==> src/rtl/pilha_ula_seq.sv <==
// pilha_ula_seq: parametrised LIFO operand stack feeding a two-operand ALU.
// A single exec request pops B then A, computes f(A,B) and pushes the result.
module pilha_ula_seq #(
    parameter int unsigned WIDTH = 8,
    parameter int unsigned DEPTH = 16,
    parameter int unsigned OPW   = 5,
    parameter int unsigned CNTW  = $clog2(DEPTH + 1)
) (
    input  logic             clk,
    input  logic             rst,
    input  logic             push,
    input  logic             pop,
    input  logic [WIDTH-1:0] din,
    input  logic             exec,
    input  logic [OPW-1:0]   opcode,
    output logic             busy,
    output logic             done,
    output logic             empty,
    output logic             full,
    output logic [CNTW-1:0]  count,
    output logic [WIDTH-1:0] top,
    output logic [WIDTH-1:0] tmp1,
    output logic [WIDTH-1:0] tmp2,
    output logic [WIDTH-1:0] s_ula,
    output logic             carryout,
    output logic             err_underflow,
    output logic             err_overflow
);

    localparam int unsigned AW = $clog2(DEPTH);

    localparam logic [OPW-1:0] OP_ADD  = OPW'(0);
    localparam logic [OPW-1:0] OP_SUB  = OPW'(1);
    localparam logic [OPW-1:0] OP_AND  = OPW'(2);
    localparam logic [OPW-1:0] OP_OR   = OPW'(3);
    localparam logic [OPW-1:0] OP_XOR  = OPW'(4);
    localparam logic [OPW-1:0] OP_NAND = OPW'(5);
    localparam logic [OPW-1:0] OP_SHL  = OPW'(6);
    localparam logic [OPW-1:0] OP_SHR  = OPW'(7);

    typedef enum logic [2:0] {
        S_IDLE,
        S_POP_B,
        S_POP_A,
        S_CALC,
        S_PUSH_R
    } state_t;

    state_t           state_q, state_d;
    logic [CNTW-1:0]  count_q, count_d;
    logic [OPW-1:0]   op_q, op_d;
    logic [WIDTH-1:0] tmp1_q, tmp1_d;
    logic [WIDTH-1:0] tmp2_q, tmp2_d;
    logic [WIDTH-1:0] s_ula_q, s_ula_d;
    logic             carry_q, carry_d;
    logic             busy_q, busy_d;
    logic             done_q, done_d;
    logic             empty_q, empty_d;
    logic             full_q, full_d;
    logic             err_un_q, err_un_d;
    logic             err_ov_q, err_ov_d;

    logic [WIDTH-1:0] stack_q [DEPTH];
    logic             we;
    logic [AW-1:0]    waddr;
    logic [WIDTH-1:0] wdata;

    logic [AW-1:0]    top_idx;
    logic [AW-1:0]    push_idx;
    logic [WIDTH-1:0] top_val;
    logic [WIDTH-1:0] alu_s;
    logic             alu_c;
    logic [WIDTH:0]   sum_w;

    assign top_idx  = AW'(count_q - CNTW'(1));
    assign push_idx = AW'(count_q);
    assign top_val  = (count_q == '0) ? '0 : stack_q[top_idx];

    // ALU on the operand registers; only consumed in CALC
    always_comb begin
        alu_s = tmp1_q;
        alu_c = 1'b0;
        sum_w = {1'b0, tmp1_q} + {1'b0, tmp2_q};
        case (op_q)
            OP_ADD:  begin alu_s = sum_w[WIDTH-1:0]; alu_c = sum_w[WIDTH]; end
            OP_SUB:  begin alu_s = tmp1_q - tmp2_q;  alu_c = (tmp1_q < tmp2_q); end
            OP_AND:  alu_s = tmp1_q & tmp2_q;
            OP_OR:   alu_s = tmp1_q | tmp2_q;
            OP_XOR:  alu_s = tmp1_q ^ tmp2_q;
            OP_NAND: alu_s = ~(tmp1_q & tmp2_q);
            OP_SHL:  begin alu_s = {tmp1_q[WIDTH-2:0], 1'b0}; alu_c = tmp1_q[WIDTH-1]; end
            OP_SHR:  begin alu_s = {1'b0, tmp1_q[WIDTH-1:1]}; alu_c = tmp1_q[0]; end
            default: begin alu_s = tmp1_q; alu_c = 1'b0; end
        endcase
    end

    // Next-state, stack update and registered-output logic
    always_comb begin
        state_d  = state_q;
        count_d  = count_q;
        op_d     = op_q;
        tmp1_d   = tmp1_q;
        tmp2_d   = tmp2_q;
        s_ula_d  = s_ula_q;
        carry_d  = carry_q;
        done_d   = 1'b0;
        err_un_d = err_un_q;
        err_ov_d = err_ov_q;
        we       = 1'b0;
        waddr    = '0;
        wdata    = '0;

        case (state_q)
            S_IDLE: begin
                if (exec) begin
                    if (count_q >= CNTW'(2)) begin
                        op_d    = opcode;
                        state_d = S_POP_B;
                    end else begin
                        err_un_d = 1'b1;
                    end
                end else if (push && pop) begin
                    // replace top; on an empty stack this degenerates to a push
                    we    = 1'b1;
                    wdata = din;
                    if (count_q != '0) begin
                        waddr = top_idx;
                    end else begin
                        waddr   = push_idx;
                        count_d = count_q + CNTW'(1);
                    end
                end else if (push) begin
                    if (count_q == CNTW'(DEPTH)) begin
                        err_ov_d = 1'b1;
                    end else begin
                        we      = 1'b1;
                        waddr   = push_idx;
                        wdata   = din;
                        count_d = count_q + CNTW'(1);
                    end
                end else if (pop) begin
                    if (count_q == '0) begin
                        err_un_d = 1'b1;
                    end else begin
                        count_d = count_q - CNTW'(1);
                    end
                end
            end
            S_POP_B: begin
                tmp2_d  = top_val;
                count_d = count_q - CNTW'(1);
                state_d = S_POP_A;
            end
            S_POP_A: begin
                tmp1_d  = top_val;
                count_d = count_q - CNTW'(1);
                state_d = S_CALC;
            end
            S_CALC: begin
                s_ula_d = alu_s;
                carry_d = alu_c;
                state_d = S_PUSH_R;
            end
            S_PUSH_R: begin
                // two entries were freed, so this push cannot overflow
                we      = 1'b1;
                waddr   = push_idx;
                wdata   = s_ula_q;
                count_d = count_q + CNTW'(1);
                done_d  = 1'b1;
                state_d = S_IDLE;
            end
            default: state_d = S_IDLE;
        endcase

        busy_d  = (state_d != S_IDLE);
        empty_d = (count_d == '0);
        full_d  = (count_d == CNTW'(DEPTH));
    end

    // Control and datapath registers, synchronous reset
    always_ff @(posedge clk) begin
        if (rst) begin
            state_q  <= S_IDLE;
            count_q  <= '0;
            op_q     <= '0;
            tmp1_q   <= '0;
            tmp2_q   <= '0;
            s_ula_q  <= '0;
            carry_q  <= 1'b0;
            busy_q   <= 1'b0;
            done_q   <= 1'b0;
            empty_q  <= 1'b1;
            full_q   <= 1'b0;
            err_un_q <= 1'b0;
            err_ov_q <= 1'b0;
        end else begin
            state_q  <= state_d;
            count_q  <= count_d;
            op_q     <= op_d;
            tmp1_q   <= tmp1_d;
            tmp2_q   <= tmp2_d;
            s_ula_q  <= s_ula_d;
            carry_q  <= carry_d;
            busy_q   <= busy_d;
            done_q   <= done_d;
            empty_q  <= empty_d;
            full_q   <= full_d;
            err_un_q <= err_un_d;
            err_ov_q <= err_ov_d;
        end
    end

    // Stack storage; contents are not reset
    always_ff @(posedge clk) begin
        if (we && !rst) begin
            stack_q[waddr] <= wdata;
        end
    end

    assign busy          = busy_q;
    assign done          = done_q;
    assign empty         = empty_q;
    assign full          = full_q;
    assign count         = count_q;
    assign top           = top_val;
    assign tmp1          = tmp1_q;
    assign tmp2          = tmp2_q;
    assign s_ula         = s_ula_q;
    assign carryout      = carry_q;
    assign err_underflow = err_un_q;
    assign err_overflow  = err_ov_q;

endmodule

==> config.mk <==
export PLATFORM = ihp-sg13g2
export DESIGN_NAME = pilha_ula_seq
export DESIGN_NICKNAME = d
export VERILOG_FILES = /design/src/rtl/pilha_ula_seq.sv
export SDC_FILE = /design/constraint.sdc
export NUM_CORES = 1
export LEC_CHECK = 0
export BUFFER_PORTS_ARGS = -buffer_cell sg13g2_buf_2
export CAP_MARGIN = 30
export CORE_MARGIN = 30
export CORE_UTILIZATION = 60
export DETAILED_ROUTE_END_ITERATION = 6
export MAX_ROUTING_LAYER = Metal4
export PLACE_DENSITY = 0.91
export SYNTH_ARGS = -nofsm -noshare
export SYNTH_HDL_FRONTEND = slang
export SYNTH_SLANG_ARGS = --single-unit
==> constraint.sdc <==
create_clock -name clk -period 2 [get_ports clk]
set_clock_uncertainty 0.2 [all_clocks]
set_input_delay 0.1 -clock clk [delete_from_list [all_inputs] [get_ports clk]]
set_output_delay 0.1 -clock clk [all_outputs]
set_load 0.03 [all_outputs]
==> summary.md, run 1 <==
| Metric | Value |
|---|---|
| RD Place Congestion | 0.629 |
| Via count of the first global-routing pass | 9655 |
| Clock buffers created by TritonCTS | 49 |
| Leakage power | 0.658 uW |
| Clock tree sinks | 172 |
| Fraction of post-synthesis cell area in the top cell type by area | 0.460 |
| RSZ-0062 raised after global routing | yes |
| CP Data Arrival Time | 2190 ps |
| Final Max Slew Viols | 0 |
| Status | finished, violations left |
| Total global routing overflow | 0 |
| Max-fanout violation count | 1 |
| Distinct cells, synth | 35 |
| Core region area | 30300 sq um |
| Post-Synthesis Mean Instance Area | 16.9 sq um |
| Sw Ratio | 0.319 |
| Reg power frac | 0.378 |
| Port Buffers | 61 |
| Min setup slack post-route | -152 ps |
| Cell with the biggest individual delay on the critical path | sg13g2_dfrbpq_2 |
| Tap cell count | 0 |
| Violation count after the first detailed-routing iteration | 1467 |
| Via count of the routed design | 11200 |
| Clock tree from TritonCTS | done |
| Average wire per cell in the routed design | 39.6 um |
| Share of total power in combinational logic | 0.364 |
| Worst max-slew margin expressed relative to the limit | 0.801 |
| Synth top area cells | sg13g2_dfrbpq_1 46%, sg13g2_mux2_1 15%, sg13g2_o21ai_1 4.8% |
| Slew @ Worst Pin | 499 ps |
| Clock transition at the registers of the reported paths | 40 ps |
| Largest net degree at the start of global routing | 17 |
| Final number of hold-violating endpoints | 0 |
| Maximum VDD drop | 7.21 mV |
| Fraction of power consumed by the clock network | 0.258 |
| Count leader, synth | sg13g2_dfrbpq_1 |
| Width of the die | 235 um |
| Vias per cell | 7.60 |
| Number of standard cells after synthesis | 1086 |
| Number of top-level pins | 62 |
| Internal power | 9740 uW |
| Setup slack after placement | 33.7 ps |
| NetSw | 4550 uW |
| Placed wire-length estimate after detailed placement | 30.7 mm |
| Final wirelength | 58.5 mm |
| NumNets Final | 1485 |
| Clock root buffer master | sg13g2_buf_8 |
| Layout cell share with drive strength beyond 1 | 0.156 |
| Peak per-stage delay on the critical path | 230 ps |
| Share of the clock period used by the worst path | 1.08 |
| Global-route wire length before repair | 72.3 mm |
| Antenna violations before repair | 0 |
| Startpoint-to-endpoint class of the critical path | flop to flop |
| Count of TritonRoute iterations in the first routing pass | 5 |
| All-layer global routing usage | 0.158 |
| Row cnt | 46 |
| CP cell instances | buf_8 -> buf_16 -> buf_16 -> nor2b_2 -> buf_1 -> nor2b_1 -> o21ai_1 -> a21oi_1 -> a221oi_1 -> buf_2 -> buf_1 -> buf_1 -> buf_1 -> buf_1 -> nand2_1 -> a21oi_1 |
| Full die area | 55100 sq um |
| Area growth, synth to finish | 27.9% |
| Count of yosys warnings during synthesis | 1 |
| Most Frequent Cell on Critical Path | sg13g2_buf_1 |
| Number of failing setup endpoints in the final timing report | 135 |
| Power density normalized to cell area | 609 nW/um^2 |
| Most used flip-flop cell after synthesis | sg13g2_dfrbpq_1 |
| Die Height | 235 um |
| Setup TNS Final | -10930 ps |
| Fmax | 0.465 GHz |
| Worst setup SP type | flop |
| Final critical delay including setup and external delays | 2150 ps |
| Antenna diodes | 0 |
| Crit path buf inv count | 9 |
| Post-synthesis register bit count | 172 |
| Fraction of the yosys area taken by sequential cells | 0.460 |
| Number of H-tree levels | 5 |
| Violations in the final reports | fanout limit, setup timing |
| Critical path required time | 2040 ps |
| Nature of the critical path endpoint | flop |
| Starting utilization of the core area | 0.605 |
| Top delay family on crit path | buffers and inverters |
| Number of buffers on the longest clock path | 3 |
| Total of max-cap violations | 0 |
| Cell taking the most area after synthesis | sg13g2_dfrbpq_1 |
| Remaining DRCs | 0 |
| Crit path max fanout | 5 |
| Skew-Pair Late Insertion Delay | 390 ps |
| Area of the mapped netlist | 18300 sq um |
| Top post-synthesis cells by count | 172 x sg13g2_dfrbpq_1, 152 x sg13g2_mux2_1, 98 x sg13g2_o21ai_1, 80 x sg13g2_nand2_1, 79 x sg13g2_buf_1 |
| Type of the worst min-delay path | input port to flop |
| Antenna violation net count after detailed routing | 0 |
## flip-flops by register name (all words and copies together) (netlist names), 3 cells and up
register	cells
count	5
op_q	5
s_ula	8
stack_q	128
state_q	3
tmp1	8
tmp2	8
## path summary, 6_finish.rpt
check,startpoint,endpoint,slack [ps],depth (start not counted)
setup / recovery,count[1]$_SDFF_PP0_,tmp2[4]$_SDFFE_PP0P_,-150,16
hold / removal,din[1],stack_q[2][1]$_DFFE_PP_,60,4
setup reg to reg,count[1]$_SDFF_PP0_,tmp2[4]$_SDFFE_PP0P_,-150,16
hold reg to reg,err_underflow$_SDFFE_PP0P_,err_underflow$_SDFFE_PP0P_,90,2
## power groups by stage
| stage | sequential (uW) | clock (uW) | combinational [uW] |
|---|---|---|---|
| after detailed placement | 5390 | 0 | 3540 |
| after CTS | 5360 | 3560 | 3940 |
| after floorplan | 5370 | 0 | 2420 |
| after global routing | 5420 | 3790 | 5360 |
| final | 5400 | 3680 | 5210 |
| after global placement | 5370 | 0 | 3440 |
## repair_timing
item | in CTS | in global routing
setup buffers | 23 | 51
gates resized for setup | 51 | 90
hold buffers | 12 | 5
hold endpoints to repair | 21 | 18
pin swaps | 13 | 39
setup endpoints to repair | 24 | 137
## through the flow
step / utilization / instance area, sq um / hold slack [ps] / power [uW] / cells
final: 0.774 / 23500 / 59.1 / 14300 / 1477
after global routing: 0.774 / 23500 / 31.7 / 14600 / 1477
after CTS: 0.738 / 22400 / 16.4 / 12900 / 1422
after detailed placement: 0.667 / 20200 / 83.7 / 8930 / 1327
after global placement: 0.667 / 20200 / 78.0 / 8820 / 1327
after floorplan: - / 19600 / 72.3 / 7790 / 1257
## worst reg2reg max path, stage delays in order, from the launching register on
cell,delay (ps)
sg13g2_dfrbpq_2,230
sg13g2_buf_8,100
sg13g2_buf_16,70
sg13g2_buf_16,70
sg13g2_nor2b_2,110
sg13g2_buf_1,80
sg13g2_nor2b_1,90
sg13g2_o21ai_1,150
sg13g2_a21oi_1,110
sg13g2_a221oi_1,110
sg13g2_buf_2,150
sg13g2_buf_1,90
sg13g2_buf_1,80
sg13g2_buf_1,70
sg13g2_buf_1,80
sg13g2_nand2_1,90
sg13g2_a21oi_1,110
## cell type report
cell class | instances | area, sq um
Clock buffer | 49 | 1500
Clock inverter | 12 | 65.3
Fill cell | 989 | 6850
Inverter | 44 | 252
Multi-Input combinational cell | 755 | 8830
Sequential cell | 172 | 8430
Tie cell | 172 | 1250
Timing Repair Buffer | 273 | 3120
## layer usage
layer | global-route usage | wire length, um | vias to the layer above
Metal1 | - | - | 4516
Metal2 | 0.291 | 24500 | 5157
Metal3 | 0.157 | 22200 | 1546
Metal4 | 0.0259 | 11700 | 0
Metal5 | - | 0 | -
## layout by cell type, fill, tap and decap left out, types with 17 or more instances in the layout
| cell type | instances |
|---|---|
| sg13g2_a21o_1 | 18 |
| sg13g2_nand2b_1 | 43 |
| sg13g2_inv_1 | 51 |
| sg13g2_buf_8 | 72 |
| sg13g2_dfrbpq_1 | 168 |
| sg13g2_a21oi_1 | 56 |
| sg13g2_tiehi | 172 |
| sg13g2_buf_16 | 18 |
| sg13g2_a22oi_1 | 31 |
| sg13g2_mux2_1 | 152 |
| sg13g2_nor2b_1 | 26 |
| sg13g2_buf_1 | 118 |
| sg13g2_buf_2 | 80 |
| sg13g2_and2_1 | 32 |
| sg13g2_nor3_1 | 19 |
| sg13g2_o21ai_1 | 98 |
| sg13g2_nand3_1 | 27 |
| sg13g2_dlygate4sd3_1 | 17 |
| sg13g2_a221oi_1 | 28 |
| sg13g2_nand2_1 | 75 |
| sg13g2_buf_4 | 17 |
| sg13g2_nor2_1 | 55 |
## cells by family after synthesis
kind of cell	Yosys count	synth area share
buffers and inverters	158	0.0654
xor gates and xnor gates	16	0.0127
and+or+nand+nor	341	0.162
other	1	0.000396
muxes	160	0.167
AOI/OAI and AO/OA	238	0.133
DFF	172	0.460
Power figures use the tool's default switching activity.
==> run 2, diff against run 1 <==
- ABC_AREA: default -> 1
- CAP_MARGIN: 30 -> default
- GPL_TIMING_DRIVEN: default -> 0
- PLACE_DENSITY: 0.91 -> 0.92
==> summary.md, run 2 <==
| Metric | Value |
|---|---|
| Number of fill cells | 430 |
| Global-route wire length before repair | 93.7 mm |
| Number of H-tree levels | 5 |
| Leakage power | 0.473 uW |
| Slew @ Worst Pin | 525 ps |
| Register bank with the most flops | stack_q |
| Full die area | 50800 sq um |
| RD Place Congestion | 0.670 |
| Cell taking the most area after synthesis | sg13g2_dfrbpq_1 |
| Cell with the biggest individual delay on the critical path | sg13g2_dfrbpq_1 |
| CP Data Arrival Time | 2910 ps |
| Top post-synthesis cells by count | 220 x sg13g2_nand2_1, 205 x sg13g2_o21ai_1, 172 x sg13g2_dfrbpq_1, 87 x sg13g2_inv_1, 79 x sg13g2_a21oi_1 |
| Post-Synthesis Mean Instance Area | 14.8 sq um |
| Final Max Slew Viols | 0 |
| Sequential cell area | 8440 sq um |
| Min setup slack post-route | -899 ps |
| Violations in the final reports | DRC, fanout limit, setup timing |
| Final wirelength | 85.3 mm |
| Total global routing overflow | 0 |
| Metal2 track demand over resource | 0.392 |
| Post-synthesis register bit count | 172 |
| Via count of the first global-routing pass | 11500 |
| DP Cell Count | 1391 |
| Post-layout instance area | 24300 sq um |
| Final number of hold-violating endpoints | 0 |
| Count of TritonRoute iterations in the first routing pass | 7 |
| Average wire per cell in the routed design | 52.4 um |
| Core region area | 26800 sq um |
| Metal4 Track Usage GR | 0.0763 |
| Register-to-Register Setup Slack | -900 ps |
| Worst Hold Endpoint | err_overflow$_SDFFE_PP0P_ |
| Count leader, synth | sg13g2_nand2_1 |
| Clock buffers created by TritonCTS | 49 |
| Nature of the critical path endpoint | flop |
| Type of the worst min-delay path | flop to flop |
| Via count of the routed design | 14000 |
| RSZ-0062 raised after global routing | yes |
| Clock tree sinks | 172 |
| Final critical delay including setup and external delays | 2900 ps |
| Busiest layer in global routing | Metal2 |
| Max reg flops | 128 |
| Number of cell instances on the worst register-to-register path | 16 |
| Violation count after the first detailed-routing iteration | 3178 |
| Tap cell count | 0 |
| Area of the mapped netlist | 16400 sq um |
| Distinct cells, synth | 28 |
| Fraction of the yosys area taken by sequential cells | 0.513 |
| Endpoint of the worst-slack reg-to-reg timing path | stack_q[2][1]$_DFFE_PP_ |
| Largest net degree at the start of global routing | 17 |
| Antenna diodes | 0 |
| Most frequent standard cell in the layout excluding fill and tap cells | sg13g2_o21ai_1 |
| Fmax | 0.345 GHz |
| Clock root buffer master | sg13g2_buf_8 |
| Number of buffers on the longest clock path | 3 |
| Non-filler cells in the finished layout | 1628 |
| Most used flip-flop cell after synthesis | sg13g2_dfrbpq_1 |
| Peak per-stage delay on the critical path | 260 ps |
| Number of failing setup endpoints in the final timing report | 175 |
| Port Buffers | 58 |
| Layout cell share with drive strength beyond 1 | 0.271 |
| Row cnt | 43 |
| Starting utilization of the core area | 0.612 |
| Worst max-slew margin expressed relative to the limit | 0.791 |
| Maximum VDD drop | 20.0 mV |
| Clock tree from TritonCTS | done |
| Setup TNS Final | -99940 ps |
| Power density normalized to cell area | 714 nW/um^2 |
| Most frequent cells in the layout | 205 x sg13g2_o21ai_1, 172 x sg13g2_tiehi, 165 x sg13g2_dfrbpq_1 |
| Worst hold stages | 2 |
| Share of the clock period used by the worst path | 1.45 |
| Crit path max fanout | 8 |
| Number of top-level pins | 62 |
| Vias per cell | 8.63 |
| Clock transition at the registers of the reported paths | 40 ps |
| Area growth, synth to finish | 47.7% |
| Remaining DRCs | 290 |
| Worst setup SP type | flop |
| Width of the die | 225 um |
| Antenna violation net count after detailed routing | 0 |
| Total of max-cap violations | 0 |
| Start of the worst register-to-register path | count[3]$_SDFF_PP0_ |
| CP cell instances | buf_2 -> inv_1 -> nand2_2 -> nor2_2 -> nor2_2 -> buf_1 -> nand2_2 -> o21ai_1 -> a22oi_1 -> inv_2 -> buf_1 -> nor2_2 -> nand2_2 -> buf_8 -> buf_16 -> o21ai_1 |
| Max-fanout violation count | 1 |
| Die Height | 225 um |
| Status | finished, violations left |
| All-layer global routing usage | 0.228 |
| Startpoint-to-endpoint class of the critical path | flop to flop |
| Count of yosys warnings during synthesis | 1 |
| Min-delay src | err_overflow$_SDFFE_PP0P_ |
| Multi-input combinational cell area | 7290 sq um |
| Metal3 track demand over resource in global routing | 0.219 |
| Placed standard-cell area | 18600 sq um |
| Number of standard cells after synthesis | 1106 |
| Placed wire-length estimate after detailed placement | 32.0 mm |
| Fraction of post-synthesis cell area in the top cell type by area | 0.513 |
| Critical path required time | 2010 ps |
| Antenna violations before repair | 0 |
| NumNets Final | 1636 |
| Skew-Pair Late Insertion Delay | 430 ps |
| Synth top area cells | sg13g2_dfrbpq_1 51%, sg13g2_o21ai_1 11%, sg13g2_nand2_1 9.7% |
run 2: where the power goes:
| part | switching (uW) | internal, uW |
|---|---|---|
| logic | 5060 | 2730 |
| registers | 369 | 5260 |
| clock network | 1470 | 2410 |
| total | 6910 | 10400 |
run 2: logic make-up (layout without fill, tap and decap cells):
kind of cell	after synthesis	after routing	share of synthesized area
buf+inv	166	517	0.0710
simple gates	394	394	0.193
flops	172	172	0.513
compound gates	366	366	0.216
xor+xnor	7	7	0.00619
other cells	1	172	0.000442
run 2: timing repair:
| action | CTS | global route |
|---|---|---|
| endpoints found under the hold margin | 69 | 0 |
| pin swaps | 72 | 84 |
| gates resized for setup | 260 | 210 |
| hold buffers | 19 | 0 |
| endpoints found under the setup margin | 157 | 169 |
| setup buffers | 87 | 98 |
run 2: per-stage QoR:
step	utilization	total power, uW	setup slack (ps)	hold WS [ps]
6_report	0.904	17300	-899	100
5_1_grt	0.904	17200	-714	109
4_1_cts	0.842	14100	-144	66.9
3_5_place_dp	0.693	9420	-691	81.3
3_3_place_gp	0.678	9110	-269	76.7
2_1_floorplan	-	7960	10.9	40.9
run 2: how the worst max path moves through the flow:
stage,startpoint,to,slack (ps),cells after the start
final,count[3]$_SDFF_PP0_,stack_q[2][1]$_DFFE_PP_,-900,16
after global routing,count[1]$_SDFF_PP0_,stack_q[2][1]$_DFFE_PP_,-710,18
after CTS,count[0]$_SDFF_PP0_,top[5],-140,12
after detailed placement,count[0]$_SDFF_PP0_,stack_q[5][0]$_DFFE_PP_,-690,16
after global placement,count[0]$_SDFF_PP0_,stack_q[5][2]$_DFFE_PP_,-270,14
after floorplan,count[0]$_SDFF_PP0_,stack_q[12][7]$_DFFE_PP_,10,16
run 2: layout make-up:
type	count	share of cell area
inverter	90	0.0232
clock inverter	12	0.00269
tie	172	0.0515
clock buffer	49	0.0620
timing repair buffer	295	0.169
sequential	172	0.348
multi-input combinational	767	0.301
buffer	71	0.0432
run 2: worst max-delay path: cells and delay by family, from the launching register on:
kind,cells,cell delay [ps]
simple gates,6,790
compound gates,3,520
flops,1,260
buf+inv,7,840
run 2: routing by layer:
layer / vias to the layer above / wire, um
Metal1: 4769 / -
Metal3: 3064 / 33700
Metal4: 0 / 22700
Metal5: - / 0
Metal2: 6215 / 28800
